$ cat src/rtl/simon_sequencer.sv
// Simon game sequencer: replays an LFSR-derived colour sequence and checks the player's presses.
// Latency: one clock per fetch step; colours are lit SHOW_CYCLES and followed by GAP_CYCLES dark clocks.
// No backpressure; btn_pressed is only sampled in WAIT_BTN. SIMON_TIMEOUT_EN adds an input-wait timeout.
module simon_sequencer #(
    parameter int MAX_LEN        = 32,
    parameter int SHOW_CYCLES    = 50000000,
    parameter int GAP_CYCLES     = 12500000,
    parameter int TIMEOUT_CYCLES = 500000000
) (
    input  logic       clk,
    input  logic       reset,
    input  logic       start,
    input  logic [3:0] btn_pressed,
    input  logic       random,
    output logic       lfsr_step,
    output logic       lfsr_rerun,
    output logic [1:0] color,
    output logic       led_enable,
    output logic [7:0] score,
    output logic       awaiting_input,
    output logic       game_over,
    output logic       game_won
);

    typedef enum logic [3:0] {
        S_IDLE, S_REWIND, S_FETCH_HI, S_FETCH_LO, S_SHOW, S_GAP, S_WAIT_BTN, S_LOSE, S_WIN
    } state_t;

    localparam logic [31:0] SHOW_LOAD = 32'(SHOW_CYCLES - 1);
    localparam logic [31:0] GAP_LOAD  = 32'(GAP_CYCLES - 1);
    localparam logic [31:0] TMO_LOAD  = 32'(TIMEOUT_CYCLES - 1);
    localparam logic [7:0]  MAX_LEN8  = 8'(MAX_LEN);

    state_t      state, state_d;
    logic [1:0]  cur, cur_d;
    logic [1:0]  color_q, color_d;
    logic [7:0]  idx, idx_d;
    logic [7:0]  len, len_d;
    logic [7:0]  score_q, score_d;
    logic        phase_in, phase_in_d;    // 0 = replaying the sequence, 1 = collecting presses
    logic [31:0] timer, timer_d;

    always_ff @(posedge clk or negedge reset) begin
        if (!reset) begin
            state    <= S_IDLE;
            cur      <= '0;
            color_q  <= '0;
            idx      <= '0;
            len      <= '0;
            score_q  <= '0;
            phase_in <= 1'b0;
            timer    <= '0;
        end else begin
            state    <= state_d;
            cur      <= cur_d;
            color_q  <= color_d;
            idx      <= idx_d;
            len      <= len_d;
            score_q  <= score_d;
            phase_in <= phase_in_d;
            timer    <= timer_d;
        end
    end

    always_comb begin
        state_d    = state;
        cur_d      = cur;
        color_d    = color_q;
        idx_d      = idx;
        len_d      = len;
        score_d    = score_q;
        phase_in_d = phase_in;
        timer_d    = timer;
        case (state)
            S_IDLE, S_WIN, S_LOSE: begin
                if (start) begin
                    len_d      = 8'd1;
                    score_d    = 8'd0;
                    phase_in_d = 1'b0;
                    state_d    = S_REWIND;
                end
            end
            S_REWIND: begin
                idx_d   = 8'd0;
                state_d = S_FETCH_HI;
            end
            S_FETCH_HI: begin
                cur_d[1] = random;
                state_d  = S_FETCH_LO;
            end
            S_FETCH_LO: begin
                cur_d[0] = random;
                if (phase_in) begin
                    timer_d = TMO_LOAD;
                    state_d = S_WAIT_BTN;
                end else begin
                    color_d = {cur[1], random};
                    timer_d = SHOW_LOAD;
                    state_d = S_SHOW;
                end
            end
            S_SHOW: begin
                if (timer == 32'd0) begin
                    idx_d   = idx + 8'd1;
                    timer_d = GAP_LOAD;
                    state_d = S_GAP;
                end else begin
                    timer_d = timer - 32'd1;
                end
            end
            S_GAP: begin
                if (timer != 32'd0) begin
                    timer_d = timer - 32'd1;
                end else if (idx != len) begin
                    state_d = S_FETCH_HI;
                end else if (!phase_in) begin
                    phase_in_d = 1'b1;
                    state_d    = S_REWIND;
                end else begin
                    score_d = len;
                    if (len == MAX_LEN8) begin
                        state_d = S_WIN;
                    end else begin
                        len_d      = len + 8'd1;
                        phase_in_d = 1'b0;
                        state_d    = S_REWIND;
                    end
                end
            end
            S_WAIT_BTN: begin
                // A press in the expiry cycle is decoded before the timeout.
                if (btn_pressed == (4'b0001 << cur)) begin
                    idx_d   = idx + 8'd1;
                    timer_d = GAP_LOAD;
                    state_d = S_GAP;
                end else if (btn_pressed != 4'b0000) begin
                    state_d = S_LOSE;
                end
`ifdef SIMON_TIMEOUT_EN
                else if (timer == 32'd0) begin
                    state_d = S_LOSE;
                end else begin
                    timer_d = timer - 32'd1;
                end
`endif
            end
            default: state_d = S_IDLE;
        endcase
    end

    assign lfsr_step      = (state == S_FETCH_HI) || (state == S_FETCH_LO);
    assign lfsr_rerun     = (state == S_REWIND);
    assign led_enable     = (state == S_SHOW);
    assign color          = color_q;
    assign score          = score_q;
    assign awaiting_input = (state == S_WAIT_BTN);
    assign game_over      = (state == S_LOSE);
    assign game_won       = (state == S_WIN);

endmodule
$ cat config.mk
export PLATFORM = ihp-sg13g2
export DESIGN_NAME = simon_sequencer
export DESIGN_NICKNAME = d
export VERILOG_FILES = /design/src/rtl/simon_sequencer.sv
export SDC_FILE = /design/constraint.sdc
export NUM_CORES = 1
export LEC_CHECK = 0
export ABC_AREA = 0
export BUFFER_PORTS_ARGS = -buffer_cell sg13g2_buf_2
export CORE_MARGIN = 20
export CORE_UTILIZATION = 47
export CTS_BUF_LIST = sg13g2_buf_8
export DETAILED_ROUTE_END_ITERATION = 10
export PLACE_DENSITY = 0.74
export SETUP_SLACK_MARGIN = 0.5
export SLEW_MARGIN = 30
export SYNTH_ARGS = -nofsm -noshare
export SYNTH_HDL_FRONTEND = slang
export SYNTH_SLANG_ARGS = --single-unit
$ cat constraint.sdc
create_clock -name clk -period 2.85 [get_ports clk]
set_input_delay 0.285 -clock clk [delete_from_list [all_inputs] [get_ports clk]]
set_output_delay 0.285 -clock clk [all_outputs]
set_load 0.1 [all_outputs]
== Yosys cells after proc, flatten, opt, wreduce, memory -nomap -nowiden ==
Index checks and enable logic that the tools add are counted.

* Bits in registers: 65
* Logic and storage cells: 85

* Mux-type cells: 35
* Shifts and indexed selects: 1
* Eq/ne operators: 20
* Add/sub/neg operators: 3
* Reductions and logical operators: 16
* Bitwise operators: 1

{| class="wikitable"
|+ Operator list
! kind !! number
|-
| case mux 32 bit (4 select lines) || 1
|-
| 2-to-1 mux 32 bit || 3
|-
| 2-to-1 mux 8 bit || 11
|-
| zero test 32 bit || 1
|-
| 2-to-1 mux 4 bit || 8
|-
| case mux 8 bit (2 select lines) || 2
|-
| nonzero test 32 bit || 1
|-
| subtractor 32 x 1 -> 32 bit (second input constant) || 1
|-
| 2-to-1 mux 29 bit || 1
|-
| case mux 4 bit (7 select lines) || 1
|-
| case mux 8 bit (3 select lines) || 1
|-
| adder 8 x 1 -> 8 bit (second input constant) || 2
|-
| == test 4 x 3 -> 1 bit (second input constant) || 4
|-
| inequality test 2 bit (second input constant) || 6
|-
| == test 4 x 2 -> 1 bit (second input constant) || 2
|-
| == test 8 x 6 -> 1 bit (second input constant) || 1
|-
| inequality test 8 bit || 1
|-
| AND reduction 4 bit || 2
|-
| nonzero test 4 bit || 2
|-
| AND reduction 3 bit || 2
|-
| AND reduction 6 bit || 1
|-
| 2-to-1 mux 1 bit || 5
|-
| AND reduction 5 bit || 1
|-
| == test 4 x 1 -> 1 bit (second input constant) || 1
|-
| 14 further kinds || 15
|}

== Longest topological paths before layout ==
Gate-level depths: netlist (run 1).

* Depth after elaboration: 6
* Mapped depth: 11
* Depth with buffers taken out: 7

== Least setup slack after synthesis (run 1) ==
OpenSTA, ideal clock, no wires.

* Path type: flip-flop to flip-flop
* Start: reg state[0]
* End: reg idx[5]
* Stages on the path, launching flop included: 9
* Arrival time: 2.009 ns
* Data required time: 2.680 ns
* Path buffers: 3
* Path slack: 0.671 ns
* Cells stage by stage: dfrbpq_1 > buf_2 > buf_1 > nor3_1 > a221oi_1 > buf_2 > nand4_1 > xor2_1 > nor2_1

* Longest elaborated chain between the ends: 3
* Elaborated cells between the ends (all ways): 8
* Those cells by class: eq/ne: 5; mux: 1; reduce/logical: 2

{| class="wikitable"
|+ RTL lines
! what !! line !! RTL
|-
| start, declared || 34 || <nowiki>state_t state, state_d;</nowiki>
|-
| start signal, assigned || 54 || <nowiki>state <= state_d;</nowiki>
|-
| == test 4 x 3 -> 1 bit * || -- ||
|-
| via awaiting_input || 20 || <nowiki>output logic awaiting_input,</nowiki>
|-
| inequality test 2 x 1 -> 1 bit (no source line) / nonzero test 3 bit (equally long branches) || -- ||
|-
| AND reduction 3 bit (no source line) || -- ||
|-
| end signal, assigned || 57 || <nowiki>idx <= idx_d;</nowiki>
|-
| end, declared || 37 || <nowiki>logic [7:0] idx, idx_d;</nowiki>
|}

The timed path passes the listed nets; every way through them passes the cells marked *.
A chain may end at the register's enable or synchronous reset.

== Worst setup path in the final report (run 1) ==
* Start: reg timer[0]
* End: reg timer[26]

* Longest elaborated chain between the ends: 3
* Elaborated cells between the ends (all ways): 8
* Those cells by class: add/sub: 1; eq/ne: 1; mux: 3; reduce/logical: 3

{| class="wikitable"
|+ RTL lines
! what !! line !! RTL
|-
| start, declared || 41 || <nowiki>logic [31:0] timer, timer_d;</nowiki>
|-
| start signal, assigned || 61 || <nowiki>timer <= timer_d;</nowiki>
|-
| subtractor 32 x 1 -> 32 bit (tied with other cells) || 108, 113 ||
|-
| 2-to-1 mux 32 bit (tied with other cells) || 112 || <nowiki>if (timer != 32'd0) begin</nowiki>
|-
| case mux 32 bit (4 select lines) / AND reduction 3 bit (equally long branches) || -- ||
|}

Several ways; a longest one is shown, not always the timed one. The select of a mux whose other input is x is not followed.

==> results.md, run 1 <==
* Drt pass-1 iters at 4
* Synth top area cells: dfrbpq_1, o21ai_1, nor2_1
* Vias in the first global route at 3376
* WL final at 12400 um
* Synth Warn # at 1
* Worst Path Required at 2.95 ns
* Nets at 511
* Avg Inst Size Synth at 15.25 um^2
* Root buffer cell: buf_8
* Main synth FF type: dfrbpq_1
* Top-count cell post-synth: o21ai_1
* Final antenna diode count at 0
* Initial antenna violation count at 0
* Sink Count at 65
* Die area at 26470 um^2
* Worst-path clk slew at 0.03 ns
* CTS tree: built
* Post-synthesis sequential area ratio at 45.00%
* Post-CTS setup buffers at 0
* Die H at 162.7 um
* Overall Global Routing Usage at 6.705%
* Leak at 0.4626 uW
* Min cycle time layout at 2.062 ns
* Unrepaired setup endpoints after global routing: no
* Max VDD drop at 0.02704 V
* Commonest cells in the netlist: o21ai_1, dfrbpq_1, nor2_1, nand2_1, a21oi_1
* Final hold violation count at 0
* Outcome: finished, violations left
* Worst slack at placement at 0.8506 ns
* # IOs at 24
* Final setup viols at 0
* Worst Max-Slew Pin Slew at 0.5067 ns
* Area leader, netlist: dfrbpq_1
* Largest net degree at the start of global routing at 17
* Die Width at 162.7 um
* Cts repair resizes at 0
* MaxCap Viol Count at 0
* Worst EP arrival at 2.16 ns
* R2R Setup Slk at 0.79 ns
* Metal2 wire length at 6556 um
* CP Class: flop to flop
* Final setup TNS at 0 ns
* Slew Limit Fails at 0
* DRT antenna net count at 0
* Cells after Synth at 464
* Worst-path fanout max at 8
* I/O Buffers at 23
* Pwr Total at 3545 uW
* Seq. cell area at 3184 um^2
* Critical path's top delay family: simple AND/OR/NAND/NOR gates
* DP HPWL at 9095 um
* FMAX at 485.0 MHz
* Global-route wire length before repair at 20500 um
* Failing checks: fanout limit
* Global route overflow at 0
* Synth top area share at 45.00%
* Drt wl/cell at 24.04 um
* Final period utilization at 72.34%
* Number of buffers created by CTS at 17
* Rel. slew slack at 79.79%
* Core Region at 14340 um^2
* CP startpoint kind: flop
* Slowest cell on crit path: o21ai_1
* Multi-input gate area at 3317 um^2
* Htree depth at 4
* Synth Register Bits at 65
* Routed wire length on Metal3 at 5257 um
* Vias at 3466
* Cell area after synthesis at 7076 um^2
* Pwr Density at 469.5 nW/um^2
* PnR worst setup slack at 0.7882 ns
* Fraction of layout cells with a size suffix above 1 at 9.884%
* Iter 0 DRT Violations at 138
* Metal4 WL post-DR at 545 um
* Layout area overhead at 6.692%
* Clk_skew at 0.005473 ns
* Clock latency on the worst-skew pair at 0.23 ns
* Hold Path Class: primary input to flop
* RePlAce Congestion at 0.4836
* Post-synth net total at 472
* Row count at 31
* Slowest Stage Delay on Critical Path at 0.29 ns
* Vias per cell at 6.717
* Critical path buffers and inverters at 3
* Starting Density at 49.34%
* Endpoint class of the critical path: flop
* Hold buffers post-CTS at 0
* Drt drc at 0
* Pins over their fanout limit at 1
* Clock buffer depth at 2
* Well tap count at 0
* Critical path cell sequence: nor3_2 > and3_1 > nand4_1 > buf_1 > o21ai_1 > buf_1 > buf_1 > nor2_1 > o21ai_1 > o21ai_1
* Netlist cell types at 35
* Filler instances at 799
==> per-layer routing <==
layer | vias up | track usage, % | share of wire, %
Metal1 | 1740 | - | -
Metal2 | 1617 | 17.11 | 53
Metal3 | 103 | 10.44 | 42
Metal4 | 6 | 0.06936 | 4.4
Metal5 | - | 0 | 0.36
==> sequential cells by signal (all words and copies together), names as in the netlist <==
signal and count:
color 2, cur 2, idx 8, len 8, phase_in 1, score 8
state 4, timer 32
==> worst paths after layout <==
path	to	startpoint	cells after the start
max	timer[26]	timer[0]	10
min	state[3]	start	2
max reg2reg	timer[26]	timer[0]	10
min reg2reg	timer[31]	timer[31]	2
max in group asynchronous	timer[12]	reset	4
min in group asynchronous	len[7]	reset	1
==> stage by stage <==
stage          std cells  hold WS [ns]  utilization (%)  cell area (um^2)
2_1_floorplan        464        0.2645                -              7076
3_3_place_gp         484        0.2760            49.27              7067
3_5_place_dp         484        0.2832            49.27              7067
4_1_cts              516        0.2165            52.64              7550
5_1_grt              516        0.2202            52.64              7550
6_report             516        0.2280            52.64              7550
==> layout by cell type, fill, tap and decap left out, drive strengths merged <==
master / n
xnor2: 9
or4: 5
a22oi: 7
nand3: 18
a221oi: 2
nor2b: 7
or3: 2
or2: 8
xor2: 7
and3: 4
nand2b: 13
inv: 38
dfrbpq: 65
nor2: 52
mux2: 6
buf: 72
a21o: 9
and4: 1
nor4: 12
nand2: 37
nand3b: 4
o21ai: 80
a21oi: 25
and2: 8
nor3: 15
nand4: 10
==> cell type report <==
class	count	share of cell area, %
multi-input cells	341	43.93
flip-flops and latches	65	42.18
repair buffers	55	5.840
clock buffers	17	5.311
inverters	23	1.658
clock inverters	15	1.081
==> cells by family (layout without fill, tap and decap cells) <==
| group | after synthesis | after routing | share of synthesized area [%] |
|---|---|---|---|
| compound gates | 123 | 123 | 16.56 |
| buf+inv | 58 | 110 | 8.129 |
| simple gates | 196 | 196 | 25.49 |
| xor+xnor | 16 | 16 | 3.282 |
| mux | 6 | 6 | 1.539 |
| flops | 65 | 65 | 45.00 |
==> power breakdown <==
group	internal, uW	switching (uW)
Clock	449	276
Sequential	1490	110
Combinational	369	851
(Power assumes the default switching activity.)
==> inputs of run 2 (changes only) <==
- PLACE_DENSITY: 0.74 -> 0.76
- clock period: 2.85 -> 1.84 ns (I/O delays scaled with it)
==> run 2 against run 1 <==
The run still ends with fanout limit unresolved. Clock power increased by 57%. Sequential cell count unchanged. Cell count grew 14%. Maximum frequency grew 23%. Count of clock-buffer cells in the layout unchanged. Critical path depth down 1.
==> results.md, run 2 (synthesis gave the netlist of run 1 again) <==
* Outcome: finished, violations left
* Failing checks: fanout limit
* Final period utilization at 91.04% (+19 points)
* Commonest non-fill, non-tap cell in the layout: o21ai_1
* DP HPWL at 9551 um (+5.0%)
* Worst Path Required at 1.94 ns (-1.01 ns)
* Routed wire length on Metal3 at 5838 um (+11%)
* Final hold violation count at 0 (unchanged)
* Die Width at 162.7 um (unchanged)
* Htree depth at 4 (unchanged)
* Clk_skew at 0.005723 ns (+0.0002501 ns)
* Slowest Stage Delay on Critical Path at 0.23 ns (-0.06 ns)
* Min cycle time layout at 1.675 ns (-0.3867 ns)
* Layout area overhead at 21.31%
* Global-route wire length before repair at 22270 um (+8.6%)
* RePlAce Congestion at 0.4801 (-0.72%)
* Root buffer cell: buf_8
* Fin area at 8584 um^2 (+14%)
* Iter 0 DRT Violations at 250 (+81%)
* Sink Count at 65 (unchanged)
* Number of buffers created by CTS at 17 (unchanged)
* Die H at 162.7 um (unchanged)
* Clock buffer depth at 2 (unchanged)
* Core Region at 14340 um^2 (unchanged)
* Unrepaired setup endpoints after global routing: yes
* Worst-path fanout max at 7 (-1)
* Row count at 31 (unchanged)
* Final setup viols at 0 (unchanged)
* Drt pass-1 iters at 4 (unchanged)
* Fraction of layout cells with a size suffix above 1 at 23.38% (+13 points)
* Vias at 3852 (+11%)
* Worst slack at placement at 0.07901 ns (-0.7716 ns)
* Well tap count at 0 (unchanged)
* Die area at 26470 um^2 (unchanged)
* CTS tree: built
* Largest net degree at the start of global routing at 17 (unchanged)
* CP startpoint kind: flop
* MaxCap Viol Count at 0 (unchanged)
* Hold buffers post-CTS at 0 (unchanged)
* I/O Buffers at 23 (unchanged)
* DRT antenna net count at 0 (unchanged)
* Starting Density at 49.34% (unchanged)
* Initial antenna violation count at 0 (unchanged)
* Endpoint class of the critical path: flop
* Global route overflow at 0 (unchanged)
* FMAX at 597.0 MHz (+23%)
* Critical path cell sequence: or4_1 > nor4_2 > nand4_1 > buf_2 > o21ai_1 > buf_4 > nor2_2 > o21ai_1 > nand2_1
* Vias per cell at 6.573 (-2.1%)
* Most used cell, CP: o21ai_1
* Nets at 581 (+14%)
* Overall Global Routing Usage at 7.237% (+0.53 points)
* Max VDD drop at 0.01448 V (-46%)
* Placed cell area at 7268 um^2 (+2.8%)
* Pins over their fanout limit at 1 (unchanged)
* Hold Path Class: primary input to flop
* Post-layout util at 59.85% (+7.2 points)
* Most frequent cells in the layout: o21ai_1, buf_1, dfrbpq_1, nor2_1, inv_1
* Pwr Density at 732.2 nW/um^2 (+56%)
* Final setup TNS at 0 ns (unchanged)
* Drt drc at 0 (unchanged)
* Rel. slew slack at 86.58% (+6.8 points)
* Slowest cell on crit path: or4_1
* Metal4 WL post-DR at 1155 um (+110%)
* Worst Max-Slew Pin Slew at 0.3364 ns (-0.1703 ns)
* Drt wl/cell at 25.08 um (+4.3%)
* Worst EP arrival at 1.77 ns (-0.39 ns)
* Leak at 0.4179 uW (-9.6%)
* Clock latency on the worst-skew pair at 0.23 ns (about the same)
* Vias in the first global route at 3594 (+6.5%)
* Most flops, register: timer
* Worst-path clk slew at 0.03 ns (about the same)
* Largest register FFs at 32 (unchanged)
* Top Layer Used: Metal5
* WL final at 14700 um (+18%)
* Slew Limit Fails at 0 (unchanged)
* Final antenna diode count at 0 (unchanged)
* Metal2 wire length at 7632 um (+16%)
* CP Class: flop to flop
* PnR worst setup slack at 0.1649 ns (-0.6233 ns)
* # IOs at 24 (unchanged)
-- run 2: worst max-delay path: cells and delay by family (launching register included) --
| kind | cells | cell delay (ns) |
|---|---|---|
| and+or+nand+nor | 5 | 0.71 |
| buffers and inverters | 2 | 0.35 |
| AOI/OAI and AO/OA | 2 | 0.29 |
| DFF | 1 | 0.19 |
-- run 2: final cells by class --
| class | instances | area (um^2) |
|---|---|---|
| Fill cell | 744 | 5759 |
| Multi-Input combinational cell | 341 | 3500 |
| Sequential cell | 65 | 3213 |
| Timing Repair Buffer | 125 | 1259 |
| Clock buffer | 17 | 401.0 |
| Inverter | 23 | 128.8 |
| Clock inverter | 15 | 81.65 |
-- run 2: timing repair --
action	CTS	global route
gates resized for setup	61	31
setup buffers	27	28
setup endpoints to repair	65	67
pin swaps	36	32
endpoints found under the hold margin	0	0
-- run 2: worst paths after layout --
kind | start | endpoint | slack [ns] | cells past startpoint
max | timer[22] | timer[6] | 0.16 | 9
min | start | state[3] | 0.14 | 2
max reg2reg | timer[22] | timer[6] | 0.16 | 9
min reg2reg | timer[31] | timer[31] | 0.30 | 2
max in group asynchronous | reset | timer[14] | 1.11 | 3
min in group asynchronous | reset | len[5] | 0.18 | 1
-- run 2: report_power, final --
part / internal [uW] / switching [uW] / total [uW]
clock network: 696 / 441 / 1140
registers: 2320 / 197 / 2520
logic: 1110 / 1520 / 2630
-- run 2: metrics by stage --
stage	total power (uW)	std cells	hold WS (ns)
floorplan	4364	464	0.2645
global placement	4444	499	0.2748
detailed placement	4501	499	0.2902
CTS	6073	558	0.1192
global route	6572	586	0.1200
finish	6285	586	0.1363
-- run 2: routing by layer --
| metal | global-route usage (%) | vias to the layer above |
|---|---|---|
| Metal1 | - | 1887 |
| Metal2 | 19.37 | 1763 |
| Metal3 | 10.55 | 193 |
| Metal4 | 0.1214 | 9 |
| Metal5 | 0 | - |
